File: config.mk
export PLATFORM = ihp-sg13g2
export DESIGN_NAME = wb_timer_flat
export DESIGN_NICKNAME = d
export VERILOG_FILES = /design/src/rtl/wb_timer_if.sv /design/src/rtl/wb_timer.sv /design/src/flat_wrapper.sv
export SDC_FILE = /design/constraint.sdc
export NUM_CORES = 1
export LEC_CHECK = 0
export BUFFER_PORTS_ARGS = -buffer_cell sg13g2_buf_2
export CAP_MARGIN = 20
export CORE_MARGIN = 20
export CORE_UTILIZATION = 60
export DETAILED_ROUTE_END_ITERATION = 10
export HOLD_SLACK_MARGIN = 0.03
export PLACE_DENSITY = 0.93
export SLEW_MARGIN = 5
export SYNTH_ARGS = -nofsm -noshare
export SYNTH_HDL_FRONTEND = slang
export SYNTH_SLANG_ARGS = --single-unit
File: constraint.sdc
create_clock -name clk -period 2.33 [get_ports clk]
set_input_delay 0.5825 -clock clk [delete_from_list [all_inputs] [get_ports clk]]
set_output_delay 0.5825 -clock clk [all_outputs]
set_load 0.05 [all_outputs]
File: src/rtl/wb_timer_if.sv
// Wishbone B4 pipelined bus bundle (32-bit data, byte selects) with master
// and slave views.
interface wb_if #(
  parameter int AW = 32,
  parameter int DW = 32
);
  logic            cyc;
  logic            stb;
  logic            we;
  logic [AW-1:0]   adr;
  logic [DW/8-1:0] sel;
  logic [DW-1:0]   dat_m;
  logic [DW-1:0]   dat_s;
  logic            ack;
  logic            stall;
  logic            err;

  modport master (
    output cyc, stb, we, adr, sel, dat_m,
    input  dat_s, ack, stall, err
  );

  modport slave (
    input  cyc, stb, we, adr, sel, dat_m,
    output dat_s, ack, stall, err
  );
endinterface

File: src/rtl/wb_timer.sv
// RISC-V machine timer (64-bit mtime/mtimecmp) as a Wishbone pipelined slave,
// with a programmable prescaler and a latched high word for tear-free reads.
module wb_timer #(
  parameter int unsigned PRESCALE_RST = 49,
  parameter int          PW           = 16
) (
  input  logic clk,
  input  logic rst_n,
  wb_if.slave  wb,
  output logic irq_timer
);

  typedef enum logic [2:0] {
    REG_MTIME_LO    = 3'd0,
    REG_MTIME_HI    = 3'd1,
    REG_MTIMECMP_LO = 3'd2,
    REG_MTIMECMP_HI = 3'd3,
    REG_CTRL        = 3'd4,
    REG_PRESCALE    = 3'd5,
    REG_RSVD0       = 3'd6,
    REG_RSVD1       = 3'd7
  } reg_e;

  function automatic logic [31:0] byte_merge(input logic [31:0] old,
                                             input logic [31:0] data,
                                             input logic [3:0]  sel);
    logic [31:0] res;
    res = old;
    for (int i = 0; i < 4; i++) begin
      if (sel[i]) res[8*i +: 8] = data[8*i +: 8];
    end
    return res;
  endfunction

  logic          accept;
  logic          wr_en;
  logic          rd_en;
  reg_e          reg_sel;

  logic [31:0]   mtime_lo;
  logic [31:0]   mtime_hi;
  logic [31:0]   cmp_lo;
  logic [31:0]   cmp_hi;
  logic [31:0]   shadow;
  logic          en;
  logic [PW-1:0] prescale;
  logic [PW-1:0] count;
  logic          tick;
  logic          lo_carry;

  logic [31:0]   rd_data;
  logic [31:0]   prescale_wr;
  logic          ack_q;
  logic [31:0]   dat_q;
  logic          unused_adr;

  assign accept  = wb.cyc & wb.stb;
  assign wr_en   = accept & wb.we;
  assign rd_en   = accept & ~wb.we;
  assign reg_sel = reg_e'(wb.adr[4:2]);

  // The interconnect owns the window, so only adr[4:2] is meaningful here.
  assign unused_adr = ^{wb.adr[31:5], wb.adr[1:0]};

  // ---------------------------------------------------------------------------
  // Prescaler: one tick every prescale+1 enabled clocks.
  // ---------------------------------------------------------------------------
  assign tick     = en && (count == prescale);
  assign lo_carry = tick && (mtime_lo == '1);

  // NOTE: state registers use non-blocking assignments so every process sees
  // the pre-edge values, independent of the order the blocks are evaluated.
  always_ff @(posedge clk or negedge rst_n) begin
    if (!rst_n) begin
      count <= '0;
    end else if (wr_en && reg_sel == REG_PRESCALE) begin
      count <= '0;
    end else if (en) begin
      count <= tick ? '0 : count + 1'b1;
    end
  end

  // ---------------------------------------------------------------------------
  // mtime: a bus write to a word overrides that word's tick, while the high
  // word still takes the carry produced by the old low word.
  // ---------------------------------------------------------------------------
  always_ff @(posedge clk or negedge rst_n) begin
    if (!rst_n) begin
      mtime_lo <= '0;
    end else if (wr_en && reg_sel == REG_MTIME_LO) begin
      mtime_lo <= byte_merge(mtime_lo, wb.dat_m, wb.sel);
    end else if (tick) begin
      mtime_lo <= mtime_lo + 32'd1;
    end
  end

  always_ff @(posedge clk or negedge rst_n) begin
    if (!rst_n) begin
      mtime_hi <= '0;
    end else if (wr_en && reg_sel == REG_MTIME_HI) begin
      mtime_hi <= byte_merge(mtime_hi, wb.dat_m, wb.sel);
    end else if (lo_carry) begin
      mtime_hi <= mtime_hi + 32'd1;
    end
  end

  // ---------------------------------------------------------------------------
  // Compare and control registers.
  // ---------------------------------------------------------------------------
  assign prescale_wr = byte_merge(32'(prescale), wb.dat_m, wb.sel);

  always_ff @(posedge clk or negedge rst_n) begin
    if (!rst_n) begin
      cmp_lo   <= '1;
      cmp_hi   <= '1;
      en       <= 1'b1;
      prescale <= PRESCALE_RST[PW-1:0];
    end else if (wr_en) begin
      case (reg_sel)
        REG_MTIMECMP_LO: cmp_lo <= byte_merge(cmp_lo, wb.dat_m, wb.sel);
        REG_MTIMECMP_HI: cmp_hi <= byte_merge(cmp_hi, wb.dat_m, wb.sel);
        REG_CTRL:        if (wb.sel[0]) en <= wb.dat_m[0];
        REG_PRESCALE:    prescale <= prescale_wr[PW-1:0];
        default:         ;
      endcase
    end
  end

  // ---------------------------------------------------------------------------
  // Read path: data is sampled at the acceptance edge and presented with ack.
  // ---------------------------------------------------------------------------
  // NOTE: rd_data gets a default before the case so no path leaves it
  // unassigned, which would otherwise infer a latch.
  always_comb begin
    rd_data = '0;
    case (reg_sel)
      REG_MTIME_LO:    rd_data = mtime_lo;
      REG_MTIME_HI:    rd_data = shadow;
      REG_MTIMECMP_LO: rd_data = cmp_lo;
      REG_MTIMECMP_HI: rd_data = cmp_hi;
      REG_CTRL:        rd_data = {31'd0, en};
      REG_PRESCALE:    rd_data = 32'(prescale);
      REG_RSVD0,
      REG_RSVD1:       rd_data = '0;
      default:         rd_data = '0;
    endcase
  end

  // Reading the low word freezes the high word so a following HI read pairs
  // with it even if a carry lands in between.
  always_ff @(posedge clk or negedge rst_n) begin
    if (!rst_n) begin
      shadow <= '0;
    end else if (rd_en && reg_sel == REG_MTIME_LO) begin
      shadow <= mtime_hi;
    end
  end

  always_ff @(posedge clk or negedge rst_n) begin
    if (!rst_n) begin
      ack_q <= 1'b0;
      dat_q <= '0;
    end else begin
      ack_q <= accept;
      dat_q <= rd_en ? rd_data : '0;
    end
  end

  assign wb.ack   = ack_q;
  assign wb.dat_s = dat_q;
  assign wb.stall = 1'b0;
  assign wb.err   = 1'b0;

  // ---------------------------------------------------------------------------
  // Interrupt: registered unsigned compare of the current 64-bit values.
  // ---------------------------------------------------------------------------
  always_ff @(posedge clk or negedge rst_n) begin
    if (!rst_n) begin
      irq_timer <= 1'b0;
    end else begin
      irq_timer <= ({mtime_hi, mtime_lo} >= {cmp_hi, cmp_lo});
    end
  end

endmodule

File: src/flat_wrapper.sv
// flat-port wrapper written by rule: the top's interface ports become plain ports
module wb_timer_flat 
#(
  parameter int unsigned PRESCALE_RST = 49,
  parameter int          PW           = 16
)
  (clk, rst_n, irq_timer, wb_cyc, wb_stb, wb_we, wb_adr, wb_sel, wb_dat_m, wb_dat_s, wb_ack, wb_stall, wb_err);
  wb_if wb_i ();
  input  logic clk;
  input  logic rst_n;
  output logic irq_timer;
  input wire logic [$bits(wb_i.cyc)-1:0] wb_cyc;
  input wire logic [$bits(wb_i.stb)-1:0] wb_stb;
  input wire logic [$bits(wb_i.we)-1:0] wb_we;
  input wire logic [$bits(wb_i.adr)-1:0] wb_adr;
  input wire logic [$bits(wb_i.sel)-1:0] wb_sel;
  input wire logic [$bits(wb_i.dat_m)-1:0] wb_dat_m;
  output wire logic [$bits(wb_i.dat_s)-1:0] wb_dat_s;
  output wire logic [$bits(wb_i.ack)-1:0] wb_ack;
  output wire logic [$bits(wb_i.stall)-1:0] wb_stall;
  output wire logic [$bits(wb_i.err)-1:0] wb_err;
  assign wb_i.cyc = wb_cyc;
  assign wb_i.stb = wb_stb;
  assign wb_i.we = wb_we;
  assign wb_i.adr = wb_adr;
  assign wb_i.sel = wb_sel;
  assign wb_i.dat_m = wb_dat_m;
  assign wb_dat_s = wb_i.dat_s;
  assign wb_ack = wb_i.ack;
  assign wb_stall = wb_i.stall;
  assign wb_err = wb_i.err;
  wb_timer #(.PRESCALE_RST(PRESCALE_RST), .PW(PW)) u_core (.clk(clk), .rst_n(rst_n), .wb(wb_i), .irq_timer(irq_timer));
endmodule
File: ihp-sg13g2_excerpts/config.mk
# Some lines of ihp-sg13g2/config.mk
# The design's config.mk overrides what is set with ?=.
export DONT_USE_CELLS += \
sg13g2_lgcp_1 \
sg13g2_sighold \
sg13g2_slgcp_1 \
sg13g2_dfrbp_2
export IO_PLACER_V ?= Metal2
export IO_PLACER_H ?= Metal3
export CORE_MARGIN ?= 17.5
export PLACE_DENSITY ?= 0.65
export MIN_ROUTING_LAYER    ?= Metal2
export MAX_ROUTING_LAYER    ?= Metal5
File: ihp-sg13g2_excerpts/tech.lef
# Some lines of ihp-sg13g2/lef/sg13g2_tech.lef
LAYER Metal1
  TYPE ROUTING ;
  DIRECTION HORIZONTAL ;
  PITCH 0.42 ;
  WIDTH 0.16 ;
END Metal1
LAYER Metal2
  TYPE ROUTING ;
  DIRECTION VERTICAL ;
  PITCH 0.48 ;
  WIDTH 0.20 ;
END Metal2
LAYER Metal3
  TYPE ROUTING ;
  DIRECTION HORIZONTAL ;
  PITCH 0.42 ;
  WIDTH 0.20 ;
END Metal3
LAYER Metal4
  TYPE ROUTING ;
  DIRECTION VERTICAL ;
  PITCH 0.48 ;
  WIDTH 0.20 ;
END Metal4
LAYER Metal5
  TYPE ROUTING ;
  DIRECTION HORIZONTAL ;
  PITCH 0.42 ;
  WIDTH 0.20 ;
END Metal5
# Some lines of ihp-sg13g2/lef/sg13g2_stdcell.lef
SITE CoreSite
  CLASS CORE ;
  SIZE 0.48 BY 3.78 ;
END CoreSite
File: ihp-sg13g2_excerpts/setRC.tcl
# Some lines of ihp-sg13g2/setRC.tcl
# Resistance in kohm and capacitance in pF, per um of wire. Final timing uses extracted values instead.
set_layer_rc -layer Metal2 -resistance 2.53519E-03 -capacitance 1.69121E-04
set_layer_rc -layer Metal3 -resistance 1.54329E-03 -capacitance 1.82832E-04
set_layer_rc -layer Metal4 -resistance 6.31424E-04 -capacitance 1.66454E-04
set_layer_rc -layer Metal5 -resistance 6.84051E-04 -capacitance 8.57431E-05
set_wire_rc -signal -resistance 2.07259E-03 -capacitance 1.73072E-04
set_wire_rc -clock -resistance 2.48603E-03 -capacitance 1.44812E-04
File: ihp-sg13g2_excerpts/cells.lib
/* An excerpt, not the whole library; the values are those that the flow read. Cells: for some kinds
   of gate, the type with the most instances after synthesis of run 1. It also covers part of the
   worst setup path after layout of run 1. Some of that path's arcs have their delay table, with
   only the index points near the path's slews and loads. Further tables are examples, with their
   first few index points only. Everything else is left out. */
/* ihp-sg13g2/lib/sg13g2_stdcell_typ_1p20V_25C.lib */
library (sg13g2_stdcell_typ_1p20V_25C) {
  delay_model : table_lookup;
  capacitive_load_unit (1,pf);
  leakage_power_unit : "1pW";
  time_unit : "1ns";
  voltage_unit : "1V";
  nom_temperature : 25;
  nom_voltage : 1.2;
  operating_conditions (sg13g2_stdcell_typ_1p20V_25C) {
    process : 1;
    temperature : 25;
    voltage : 1.2;
  }
  lu_table_template (TIMING_DELAY_7x7ds1) {
    variable_1 : input_net_transition;
    variable_2 : total_output_net_capacitance;
  }
  power_lut_template (passive_POWER_7x1ds1) {
    variable_1 : input_transition_time;
  }
  cell (sg13g2_a21oi_1) {
    area : 9.072;
    cell_leakage_power : 114.477;
    pin (Y) {
      direction : "output";
      function : "!((A1*A2)+B1)";
    }
    pin (A1) {
      direction : "input";
      capacitance : 0.00301392;
      rise_capacitance : 0.00298592;
      fall_capacitance : 0.00304192;
    }
    pin (A2) {
      direction : "input";
      capacitance : 0.00304949;
      rise_capacitance : 0.00309582;
      fall_capacitance : 0.00300316;
    }
    pin (B1) {
      direction : "input";
      capacitance : 0.00287829;
      rise_capacitance : 0.0029488;
      fall_capacitance : 0.00280779;
    }
  }
  cell (sg13g2_dfrbpq_1) {
    area : 48.9888;
    cell_leakage_power : 510.516;
    pin (Q) {
      direction : "output";
      function : "IQ";
      timing () {
        related_pin : "CLK";
        timing_sense : non_unate;
        timing_type : rising_edge;
        cell_rise (TIMING_DELAY_7x7ds1) {
          index_1 ("0.0186, 0.0966");
          index_2 ("0.0234, 0.039");
          values ( \
            "0.221556, 0.264872", \
            "0.259702, 0.303134" \
          );
        }
      }
    }
    pin (CLK) {
      direction : "input";
      capacitance : 0.00276968;
      rise_capacitance : 0.00296935;
      fall_capacitance : 0.00253673;
      internal_power () {
        rise_power (passive_POWER_7x1ds1) {
          index_1 ("0.0186, 0.0966, 0.174");
          values ( \
            "0.0110468, 0.0106605, 0.0106869" \
          );
        }
      }
    }
    pin (D) {
      direction : "input";
      capacitance : 0.00141962;
      rise_capacitance : 0.00140953;
      fall_capacitance : 0.00142972;
    }
    pin (RESET_B) {
      direction : "input";
      capacitance : 0.00508666;
      rise_capacitance : 0.00509659;
      fall_capacitance : 0.00507838;
    }
    ff (IQ,IQN) {
      clear : "RESET_B'";
      clocked_on : "CLK";
      next_state : "D";
    }
  }
  cell (sg13g2_nand2_1) {
    area : 7.2576;
    cell_leakage_power : 81.2456;
    pin (Y) {
      direction : "output";
      function : "!(A*B)";
    }
    pin (A) {
      direction : "input";
      capacitance : 0.00288593;
      rise_capacitance : 0.00292764;
      fall_capacitance : 0.00284422;
    }
    pin (B) {
      direction : "input";
      capacitance : 0.00297812;
      rise_capacitance : 0.00309603;
      fall_capacitance : 0.0028602;
    }
  }
  cell (sg13g2_nand4_1) {
    area : 10.8864;
    pin (Y) {
      direction : "output";
      function : "!(A*B*C*D)";
      timing () {
        related_pin : "D";
        timing_sense : negative_unate;
        timing_type : combinational;
        cell_fall (TIMING_DELAY_7x7ds1) {
          index_1 ("0.174, 0.3294, 0.6408");
          index_2 ("0.001, 0.0234");
          values ( \
            "0.1265, 0.313436", \
            "0.15249, 0.354015", \
            "0.187634, 0.422377" \
          );
        }
      }
    }
    pin (A) {
      direction : "input";
      capacitance : 0.00287103;
      rise_capacitance : 0.00290247;
      fall_capacitance : 0.00283958;
    }
    pin (B) {
      direction : "input";
      capacitance : 0.00301034;
      rise_capacitance : 0.00310698;
      fall_capacitance : 0.00291369;
    }
    pin (C) {
      direction : "input";
      capacitance : 0.00302907;
      rise_capacitance : 0.00313842;
      fall_capacitance : 0.00291972;
    }
    pin (D) {
      direction : "input";
      capacitance : 0.00299934;
      rise_capacitance : 0.00312127;
      fall_capacitance : 0.00287742;
    }
  }
  cell (sg13g2_nor2_1) {
    area : 7.2576;
    cell_leakage_power : 82.9235;
    pin (Y) {
      direction : "output";
      function : "!(A+B)";
    }
    pin (A) {
      direction : "input";
      capacitance : 0.00304068;
      rise_capacitance : 0.00301218;
      fall_capacitance : 0.00306918;
    }
    pin (B) {
      direction : "input";
      capacitance : 0.00291906;
      rise_capacitance : 0.00299277;
      fall_capacitance : 0.00284534;
    }
  }
  cell (sg13g2_nor3_1) {
    area : 9.072;
    pin (Y) {
      direction : "output";
      function : "!(A+B+C)";
      timing () {
        related_pin : "B";
        timing_sense : negative_unate;
        timing_type : combinational;
        cell_rise (TIMING_DELAY_7x7ds1) {
          index_1 ("0.0186, 0.0966, 0.174");
          index_2 ("0.001, 0.0234");
          values ( \
            "0.0713288, 0.270165", \
            "0.0964829, 0.298894", \
            "0.112423, 0.325133" \
          );
        }
      }
    }
    pin (A) {
      direction : "input";
      capacitance : 0.00301098;
      rise_capacitance : 0.00297013;
      fall_capacitance : 0.00305182;
    }
    pin (B) {
      direction : "input";
      capacitance : 0.00302226;
      rise_capacitance : 0.00301265;
      fall_capacitance : 0.00303188;
    }
    pin (C) {
      direction : "input";
      capacitance : 0.00289876;
      rise_capacitance : 0.00297618;
      fall_capacitance : 0.00282134;
    }
  }
  cell (sg13g2_o21ai_1) {
    area : 9.072;
    cell_leakage_power : 126.64;
    pin (Y) {
      direction : "output";
      function : "!((A1+A2)*B1)";
    }
    pin (A1) {
      direction : "input";
      capacitance : 0.00337155;
      rise_capacitance : 0.00346418;
      fall_capacitance : 0.00327892;
    }
    pin (A2) {
      direction : "input";
      capacitance : 0.0033406;
      rise_capacitance : 0.00352754;
      fall_capacitance : 0.00315366;
    }
    pin (B1) {
      direction : "input";
      capacitance : 0.00320963;
      rise_capacitance : 0.00329962;
      fall_capacitance : 0.00311964;
    }
  }
  cell (sg13g2_xnor2_1) {
    area : 14.5152;
    pin (Y) {
      direction : "output";
      function : "!(A^B)";
      timing () {
        related_pin : "A";
        timing_sense : non_unate;
        timing_type : combinational;
        cell_rise (TIMING_DELAY_7x7ds1) {
          index_1 ("0.0186, 0.0966, 0.174");
          index_2 ("0.001, 0.0234");
          values ( \
            "0.0543961, 0.186415", \
            "0.0819378, 0.218583", \
            "0.0990472, 0.246367" \
          );
        }
      }
    }
    pin (A) {
      direction : "input";
      capacitance : 0.00562179;
      rise_capacitance : 0.00565498;
      fall_capacitance : 0.0055886;
    }
    pin (B) {
      direction : "input";
      capacitance : 0.00508831;
      rise_capacitance : 0.00510961;
      fall_capacitance : 0.00506701;
    }
  }
}
Cells and area after synthesis of run 1, for the excerpt's cell types

Cells by type:

| cell type                     | count | total area (um^2) |
|---|---|---|
| dfrbpq_1                      | 227   | 11120.5 |
| nor2_1                        | 160   | 1161.2 |
| o21ai_1                       | 132   | 1197.5 |
| a21oi_1                       | 115   | 1043.3 |
| nand2_1                       | 114   | 827.4 |
| nor3_1                        | 42    | 381.0 |
| nand4_1                       | 33    | 359.3 |
| xnor2_1                       | 28    | 406.4 |
| types not in the excerpt (32) | 648   | 7174.7 |
| total                         | 1499  | 23671.2 |

Worst setup path after layout of run 1, arc by arc

Loads are pin plus wire capacitance. Wire resistance can move a delay away from a plain table lookup.

Kind: flip-flop to flip-flop
Launch clock arrival: 0.2868 ns

Arcs:

| cell type | timing arc | transitions  | input wire delay (ns) | slew at the input (ns) | fanout | output load (pF) | cell delay (ns) |
|---|---|---|---|---|---|---|---|
| dfrbpq_1  | CLK to Q   | rise to rise | 0.0000                | 0.0242                 | 4      | 0.0292           | 0.2401 |
| xnor2_1   | A to Y     | rise to rise | 0.0006                | 0.1241                 | 2      | 0.0185           | 0.1975 |
| nand4_1   | D to Y     | rise to fall | 0.0005                | 0.1818                 | 2      | 0.0144           | 0.2401 |
| or4_1     | C to X     | fall to fall | 0.0001                | 0.1928                 | 2      | 0.0160           | 0.2762 |
| nor3_2    | B to Y     | fall to rise | 0.0003                | 0.0860                 | 5      | 0.0369           | 0.2487 |
| nand2_1   | B to Y     | rise to fall | 0.0010                | 0.2629                 | 2      | 0.0095           | 0.1379 |
| buf_1     | A to X     | fall to fall | 0.0001                | 0.0925                 | 8      | 0.0545           | 0.2092 |
| nand2b_1  | B to Y     | fall to rise | 0.0014                | 0.1731                 | 6      | 0.0336           | 0.2002 |
| o21ai_1   | A2 to Y    | rise to fall | 0.0001                | 0.1660                 | 1      | 0.0049           | 0.0951 |
| nor3_1    | B to Y     | fall to rise | 0.0001                | 0.0640                 | 1      | 0.0117           | 0.1816 |

Arrival: 2.3180 ns
Data required time: 2.4530 ns
Path slack: 0.1350 ns

==> results.yml, run 1 <==
routing:
  ant_nets: 0
  vias_per_cell: 7.55
  finalWirelength_um: 54900
  vias: 12200
  drc: 0
  first_pass_iters: 5
  wl_per_cell_um: 33.9
  drtIter0Drc: 1285
critical_path:
  max_stage_delay_ps: 280
  cp_cell_sequence: "xnor2_1 -> nand4_1 -> or4_1 -> nor3_2 -> nand2_1 -> buf_1 -> nand2b_1 -> o21ai_1 -> nor3_1"
  timing.rr.end: "u_core.mtime_hi[14]$_DFFE_PN0P_"
  critPathArrivalTime_ps: 2320
  end_kind: "flip-flop"
  crit_path_top_delay_cell: "or4_1"
  r2r_slack_ps: 140
  cp-startpoint: "u_core.count[9]$_DFFE_PN0P_"
  r2r_start: "u_core.count[9]$_DFFE_PN0P_"
  cp.required_ps: 2450
  crit_path_start_kind: "flip-flop"
  critical_path.max_fanout: 8
  reg2reg_depth: 9
  worstSetupPathType: "reg2reg"
grt:
  antenna_found_initial: 0
  grt_pass1_wl_um: 82700
  overflow: 0
  grt_start_max_net_pins: 9
  grtUsageTotal_pct: 12.3
  grt_pass1_vias: 11400
finish:
  area_growth_pct: 8.34
  final_cell_area_sq_um: 25600
  fill_cells: 1678
  nets: 1692
  drive_above_1_share_pct: 9.50
  multiInputGateArea_sq_um: 10500
  regArea_sq_um: 11100
  n_antenna_cell: 0
timing:
  report.final.slew_viol_count: 0
  max_freq_mhz: 456
  finClkSkew_ps: 5.59
  setup_violations: 0
  relSlewSlack_pct: 84.8
  tightest_slew_ps: 382
  fin_crit_sh_pct: 94.2
  rsz0062_at_grt: "no"
  fin_crit_ps: 2190
  finalHoldViolCount: 0
  tns_ps: 0
  drv_fanout: 0
clocking:
  clock_path_buffers: 3
  cts_tree: "done"
  htree_levels: 3
  cts_setup_buffers: 0
  cts_resized: 0
  numClockSinks: 227
  cts_root_buf: "buf_8"
  hold_buffers: 0
  cts_made_buffers: 38
  path_clk_slew_ps: 30
  worst_skew_pair.late_latency_ps: 290
logic_synthesis:
  postSynthCellCount: 1499
  syn_area_sq_um: 23700
  synth_area_per_cell_sq_um: 15.8
  yosys.area.top_type: "dfrbpq_1"
  ys_ff_latch: 227
  synth_warnings: 1
  synthFlopType: "dfrbpq_1"
  synth_top_cells_by_area: "dfrbpq_1 47%, mux2_1 5.1%, o21ai_1 5.1%"
  ys_seq_area_share_pct: 47.0
  synth_common_cells: "227 x dfrbpq_1, 160 x nor2_1, 132 x o21ai_1"
  ys_types: 40
  synth.most_common_cell: "dfrbpq_1"
  synth_top_area_share_pct: 47.0
pwr:
  sw_frac_of_total_pct: 20.9
  total_leakage_power_nw: 976
  clkPwrFrac_pct: 31.8
  ir_worst_vdd_uv: 10600
  power_w: 0.0111
  p_int_w: 0.00875
  share_seq_of_total_power_pct: 56.9
  switchingPower_w: 0.00231
  p_comb_share_pct: 11.4
  p_per_area_nw_per_um2: 431
worst_hold_path:
  hold_path.class: "reg2reg"
  hp-start: "u_core.cmp_lo[28]$_DFFE_PN1P_"
  holdPathEnd: "u_core.cmp_lo[28]$_DFFE_PN1P_"
  min_delay_path_depth: 2
floorplanning:
  die_w_um: 239
  dieArea_sq_um: 56900
  core.rowCount: 51
  io_pins: 109
  taps: 0
  fp.dieH_um: 239
  start_util_pct: 61.9
  core_sq_um: 38200
placement:
  hpwl_um: 39900
  gp_congestion: 0.538
  place_area_sq_um: 23900
  port_buffers: 77
job:
  cap_violations: 0
run_status:
  status: "completed"
[critical path: cells and delay by family (launching register included)]
family	cells	cell delay (ps)
simple gates	6	1290
xor+xnor	1	200
flops	1	240
compound gates	1	100
buf+inv	1	210
[through the flow]
step / utilization [%] / cells / hold WS (ps) / setup WS, ps
after floorplan: - / 1500 / 281 / 442
after global placement: 62.6 / 1579 / 293 / 241
after detailed placement: 62.6 / 1579 / 299 / 186
after CTS: 67.1 / 1621 / 306 / 184
after global routing: 67.1 / 1621 / 323 / 58.0
final: 67.1 / 1621 / 306 / 135
[worst max-delay path by stage]
stage,cells past startpoint,to,slack [ps]
CTS,10,u_core.mtime_hi[21]$_DFFE_PN0P_,180
finish,9,u_core.mtime_hi[14]$_DFFE_PN0P_,140
global placement,11,u_core.mtime_hi[21]$_DFFE_PN0P_,240
floorplan,10,u_core.count[9]$_DFFE_PN0P_,440
global route,9,u_core.mtime_hi[6]$_DFFE_PN0P_,60
detailed placement,11,u_core.mtime_hi[21]$_DFFE_PN0P_,190
[logic make-up after synthesis]
kind of cell | count (synthesis) | synth area share (%)
other cells | 1 | 0.0307
buf+inv | 236 | 8.70
simple gates | 551 | 20.5
flops | 227 | 47.0
xor+xnor | 46 | 2.82
compound gates | 370 | 15.7
mux | 68 | 5.30
[layer usage]
layer / vias to the layer above / routed length (um) / GRT usage (%)
Metal1: 5594 / - / -
Metal4: 46 / 6970 / 2.21
Metal3: 1005 / 22800 / 18.3
Metal5: - / 380 / 0.133
Metal2: 5590 / 24700 / 30.2
[power by group through the flow]
stage / Sequential (W) / Clock (W) / Combinational, W
after floorplan: 0.00612 / 0 / 0.00106
after global placement: 0.00627 / 0 / 0.00112
after detailed placement: 0.00630 / 0 / 0.00119
after CTS: 0.00627 / 0.00350 / 0.00122
after global routing: 0.00633 / 0.00363 / 0.00137
final: 0.00629 / 0.00351 / 0.00126
[placed cells by master (no fill, tap or decap), types with 47 or more instances in the layout]
cell	Yosys	final
inv_1	85	85
a21oi_1	115	115
buf_2	24	90
a22oi_1	81	81
nand3_1	47	47
nand2_1	114	114
buf_1	95	137
dfrbpq_1	227	227
nor2_1	160	160
o21ai_1	132	132
mux2_1	67	67
[state kept, by name, summed over array words and instances, names as in the netlist]
register,flops
u_core.mtime_hi,32
u_core.en,1
u_core.wb.ack,1
u_core.irq_timer,1
u_core.wb.dat_s,32
u_core.shadow,32
u_core.cmp_lo,32
u_core.prescale,16
u_core.count,16
u_core.cmp_hi,32
u_core.mtime_lo,32
[layout make-up]
class                      count  area share (%)
clock buffer                  42            6.66
inverter                      85            1.80
multi-input combinational   1035            40.9
sequential                   227            43.4
tie                            2          0.0566
timing repair buffer         230            7.23
Note: power is estimated with default switching activity, not from simulation.
==> inputs of run 2 (changes only) <==
--- a/config.mk
+++ b/config.mk
@@ -8,10 +8,11 @@
 export BUFFER_PORTS_ARGS = -buffer_cell sg13g2_buf_2
 export CAP_MARGIN = 20
 export CORE_MARGIN = 20
-export CORE_UTILIZATION = 60
+export CORE_UTILIZATION = 65
+export CTS_BUF_LIST = sg13g2_buf_8 sg13g2_buf_16
 export DETAILED_ROUTE_END_ITERATION = 10
 export HOLD_SLACK_MARGIN = 0.03
-export PLACE_DENSITY = 0.93
+export PLACE_DENSITY = 0.95
 export SLEW_MARGIN = 5
 export SYNTH_ARGS = -nofsm -noshare
 export SYNTH_HDL_FRONTEND = slang
==> constraint.sdc (replaced) <==
create_clock -name clk -period 2.7 [get_ports clk]
set_input_delay 0.675 -clock clk [delete_from_list [all_inputs] [get_ports clk]]
set_output_delay 0.675 -clock clk [all_outputs]
set_load 0.05 [all_outputs]
==> results.yml, run 2 (same netlist as run 1, synthesis figures left out) <==
clocking:
  hold_buffers: 0
  cts_made_buffers: 38
  htree_levels: 3
  worst_skew_pair.late_latency_ps: 300
  cts_setup_buffers: 0
  cts_tree: "done"
  path_clk_slew_ps: 30
  numClockSinks: 227
  cts_resized: 0
  cts_root_buf: "buf_8"
  clock_path_buffers: 3
pwr:
  total_leakage_power_nw: 807
  power_w: 0.00956
  ir_worst_vdd_uv: 12500
  p_per_area_nw_per_um2: 375
critical_path:
  max_stage_delay_ps: 380
  worstSetupPathType: "reg2reg"
  cp.required_ps: 2860
  cp_cell_sequence: "xor2_1 -> nand4_1 -> or4_1 -> nor3_2 -> nand4_1 -> buf_2 -> nor2_1 -> mux2_1 -> nor3_1"
  crit_path_start_kind: "flip-flop"
  worstPathBufferInverterCount: 1
  cpLargestDelayFamily: "simple AND/OR/NAND/NOR gates"
  path_common_cell: "nand4_1"
  critPathArrivalTime_ps: 2540
  end_kind: "flip-flop"
  crit_path_top_delay_cell: "or4_1"
  critical_path.max_fanout: 7
run_status:
  status: "completed"
worst_hold_path:
  hold_path.class: "reg2reg"
floorplanning:
  taps: 0
  dieArea_sq_um: 53300
  core.rowCount: 49
  die_w_um: 231
  core_sq_um: 35300
  fp.dieH_um: 231
  start_util_pct: 67.1
  io_pins: 109
routing:
  first_pass_iters: 4
  ant_nets: 0
  drc: 0
  vias: 12200
  drtIter0Drc: 1101
  vias_per_cell: 7.59
  wl_per_cell_um: 33.8
  finalWirelength_um: 54200
grt:
  grt_pass1_vias: 11400
  grtUsageTotal_pct: 13.2
  grt_pass1_wl_um: 83100
  antenna_found_initial: 0
  overflow: 0
  grt_start_max_net_pins: 9
timing:
  finalHoldViolCount: 0
  report.final.slew_viol_count: 0
  max_freq_mhz: 420
  rsz0062_at_grt: "no"
  drv_fanout: 0
  fin_crit_ps: 2380
  tightest_slew_ps: 598
  finClkSkew_ps: 10.2
  relSlewSlack_pct: 76.2
  setup_violations: 0
  setup_ws_ps: 318
  fin_crit_sh_pct: 88.2
  tns_ps: 0
placement:
  hpwl_um: 39700
  port_buffers: 77
  place_area_sq_um: 23800
  dp_slack_ps: 326
  place_inst: 1560
  gp_congestion: 0.583
finish:
  finalNonFillerCells: 1602
  nets: 1673
  fill_cells: 1408
  layout_commonest_cell: "dfrbpq_1"
  area_growth_pct: 7.65
  final_cell_area_sq_um: 25500
  n_antenna_cell: 0
  final_cell_mix: "227 x dfrbpq_1, 160 x nor2_1, 132 x o21ai_1"
  drive_above_1_share_pct: 9.11
job:
  cap_violations: 0
## run 2: changes by cell type in the layout (fill, tap and decap cells not counted)
cell / delta
buf_2: -6
buf_4: -2
buf_1: -11
## run 2: worst min-delay path, stage by stage (launching register included)
cell,delay [ps]
dfrbpq_1,190
nand2_1,40
o21ai_1,40
## run 2: per-stage QoR
step	utilization, %	hold slack [ps]
final	72.2	308
after global routing	72.2	328
after CTS	72.2	311
after detailed placement	67.4	303
after global placement	67.4	292
after floorplan	-	281
## run 2: metal layers
layer | GRT usage (%) | routed length [um]
Metal4 | 1.74 | 6230
Metal5 | 0 | 142
Metal2 | 33.2 | 24600
Metal3 | 19.5 | 23300
## run 2: cell type report
| class | count | area [sq um] | area share [%] |
|---|---|---|---|
| Multi-Input combinational cell | 1035 | 10500 | 41.2 |
| Sequential cell | 227 | 11100 | 43.6 |
| Timing Repair Buffer | 211 | 1690 | 6.64 |
| Tie cell | 2 | 14.5 | 0.0570 |
| Inverter | 85 | 463 | 1.82 |
| Clock buffer | 42 | 1710 | 6.71 |
## run 2: worst paths after layout
path / from / to / slack [ps] / cells after the start
max in group asynchronous: rst_n / u_core.prescale[7]$_DFFE_PN0P_ / 1260 / 5
worst min-delay path: u_core.cmp_hi[23]$_DFFE_PN1P_ / u_core.cmp_hi[23]$_DFFE_PN1P_ / 310 / 2
min in group asynchronous: rst_n / u_core.cmp_hi[26]$_DFFE_PN1P_ / 790 / 2
worst max-delay path: u_core.count[5]$_DFFE_PN0P_ / u_core.mtime_hi[23]$_DFFE_PN0P_ / 320 / 9
worst min register to register: u_core.cmp_hi[23]$_DFFE_PN1P_ / u_core.cmp_hi[23]$_DFFE_PN1P_ / 310 / 2
worst max register to register: u_core.count[5]$_DFFE_PN0P_ / u_core.mtime_hi[23]$_DFFE_PN0P_ / 320 / 9
## run 2: power by group
part,switching [W],internal (W),total (W)
combinational,0.000632,0.000443,0.00107
clock,0.00103,0.00202,0.00305
sequential,0.000351,0.00508,0.00544
total,0.00201,0.00754,0.00956
==> inputs of run 3 (changes only) <==
--- a/config.mk
+++ b/config.mk
@@ -7,8 +7,10 @@
 export LEC_CHECK = 0
 export BUFFER_PORTS_ARGS = -buffer_cell sg13g2_buf_2
 export CAP_MARGIN = 20
+export CELL_PAD_IN_SITES_DETAIL_PLACEMENT = 0
+export CELL_PAD_IN_SITES_GLOBAL_PLACEMENT = 1
 export CORE_MARGIN = 20
-export CORE_UTILIZATION = 65
+export CORE_UTILIZATION = 52
 export CTS_BUF_LIST = sg13g2_buf_8 sg13g2_buf_16
 export DETAILED_ROUTE_END_ITERATION = 10
 export HOLD_SLACK_MARGIN = 0.03
==> constraint.sdc (replaced) <==
create_clock -name clk -period 2.9 [get_ports clk]
set_input_delay 0.725 -clock clk [delete_from_list [all_inputs] [get_ports clk]]
set_output_delay 0.725 -clock clk [all_outputs]
set_load 0.05 [all_outputs]
==> results.yml, run 3 (same netlist as run 1, synthesis figures left out) <==
timing:
  setup_ws_ps: 517
  setup_violations: 0
  max_freq_mhz: 420
  tightest_slew_ps: 427
  fin_crit_ps: 2380
  finalHoldViolCount: 0
  fin_crit_sh_pct: 82.2
  finClkSkew_ps: 10.3
  relSlewSlack_pct: 83.0
  rsz0062_at_grt: "no"
  drv_fanout: 0
  report.final.slew_viol_count: 0
  tns_ps: 0
grt:
  overflow: 0
  grt_start_max_net_pins: 9
  grt_pass1_wl_um: 79300
  antenna_found_initial: 0
  grt_pass1_vias: 11200
  grtUsageTotal_pct: 10.4
floorplanning:
  die_w_um: 253
  dieArea_sq_um: 64200
  core_sq_um: 44300
  core.rowCount: 55
  taps: 0
  start_util_pct: 53.4
  fp.dieH_um: 253
  io_pins: 109
placement:
  hpwl_um: 40000
  port_buffers: 77
  place_inst: 1558
  dp_slack_ps: 422
  place_area_sq_um: 23800
  gp_congestion: 0.497
clocking:
  path_clk_slew_ps: 30
  worst_skew_pair.late_latency_ps: 300
  cts_made_buffers: 38
  cts_tree: "done"
  hold_buffers: 0
  cts_setup_buffers: 0
  clock_path_buffers: 3
  cts_root_buf: "buf_8"
  htree_levels: 3
  cts_resized: 0
  numClockSinks: 227
finish:
  drive_above_1_share_pct: 9.00
  finalNonFillerCells: 1600
  nets: 1671
  final_cell_mix: "227 x dfrbpq_1, 160 x nor2_1, 132 x o21ai_1"
  layout_commonest_cell: "dfrbpq_1"
  area_growth_pct: 7.63
  fill_cells: 2346
  final_cell_area_sq_um: 25500
  n_antenna_cell: 0
critical_path:
  critPathArrivalTime_ps: 2550
  max_stage_delay_ps: 360
  crit_path_top_delay_cell: "or4_1"
  critical_path.max_fanout: 7
  cp_cell_sequence: "and3_2 -> nand4_1 -> or4_1 -> nor3_2 -> nand2_1 -> nor4_1 -> mux2_1 -> nor3_1"
  worstSetupPathType: "reg2reg"
  cp.required_ps: 3060
  path_depth: 8
  worstPathBufferInverterCount: 0
  reg2reg_depth: 8
  cpLargestDelayFamily: "simple AND/OR/NAND/NOR gates"
  crit_path_start_kind: "flip-flop"
  end_kind: "flip-flop"
routing:
  vias: 11300
  drtIter0Drc: 966
  first_pass_iters: 5
  drc: 0
  finalWirelength_um: 51500
  wl_per_cell_um: 32.2
  vias_per_cell: 7.09
  ant_nets: 0
job:
  cap_violations: 0
run_status:
  status: "completed"
pwr:
  switchingPower_w: 0.00180
  clkPwrFrac_pct: 31.9
  p_int_w: 0.00702
  share_seq_of_total_power_pct: 57.3
  ir_worst_vdd_uv: 4460
  total_leakage_power_nw: 1320
  sw_frac_of_total_pct: 20.4
  p_comb_share_pct: 10.8
  power_w: 0.00882
  p_per_area_nw_per_um2: 346
worst_hold_path:
  min_delay_path_depth: 2
  hold_path.class: "reg2reg"
-- run 3: cell count changes in the layout (fill, tap and decap cells not counted) --
| cell | before | now |
|---|---|---|
| buf_8 | 9 | 10 |
| buf_2 | 84 | 81 |
-- run 3: path summary, 6_finish.rpt --
kind                       slack (ps)                            start                               to
max reg2reg                       520  u_core.mtime_lo[14]$_DFFE_PN0P_  u_core.mtime_hi[16]$_DFFE_PN0P_
min in group asynchronous         720                            rst_n    u_core.wb.dat_s[19]$_DFF_PN0_
min                               300    u_core.cmp_lo[28]$_DFFE_PN1P_    u_core.cmp_lo[28]$_DFFE_PN1P_
min reg2reg                       300    u_core.cmp_lo[28]$_DFFE_PN1P_    u_core.cmp_lo[28]$_DFFE_PN1P_
max in group asynchronous        1400                            rst_n     u_core.count[11]$_DFFE_PN0P_
max                               520  u_core.mtime_lo[14]$_DFFE_PN0P_  u_core.mtime_hi[16]$_DFFE_PN0P_
-- run 3: power groups by stage --
stage	logic (W)	registers, W	clock network, W
floorplan	0.000849	0.00492	0
global placement	0.000895	0.00506	0
detailed placement	0.000930	0.00507	0
CTS	0.000938	0.00504	0.00282
global route	0.00105	0.00509	0.00294
finish	0.000954	0.00505	0.00282
-- run 3: metrics by stage --
step	util, %	hold WS [ps]
finish	57.5	304
global route	57.5	321
CTS	57.5	302
detailed placement	53.7	295
global placement	53.7	292
floorplan	-	281
-- run 3: cell type report --
cell class                 count  area (sq um)  area share [%]
sequential                   227         11100            43.6
multi-input combinational   1035         10500            41.2
clock buffer                  42          1710            6.71
timing repair buffer         209          1690            6.62
inverter                      85           463            1.82
tie                            2          14.5          0.0570
-- run 3: tightest hold or removal path, stage by stage, from the launching register on --
cell and delay (ps):
dfrbpq_1 180, nor2_1 60, a21oi_1 30
-- run 3: layer usage --
| layer | up-vias | wire (um) | GRT usage (%) |
|---|---|---|---|
| Metal1 | 5559 | - | - |
| Metal3 | 479 | 23700 | 17.1 |
| Metal4 | 8 | 2780 | 0.437 |
| Metal5 | - | 57 | 0 |
| Metal2 | 5299 | 25000 | 25.1 |
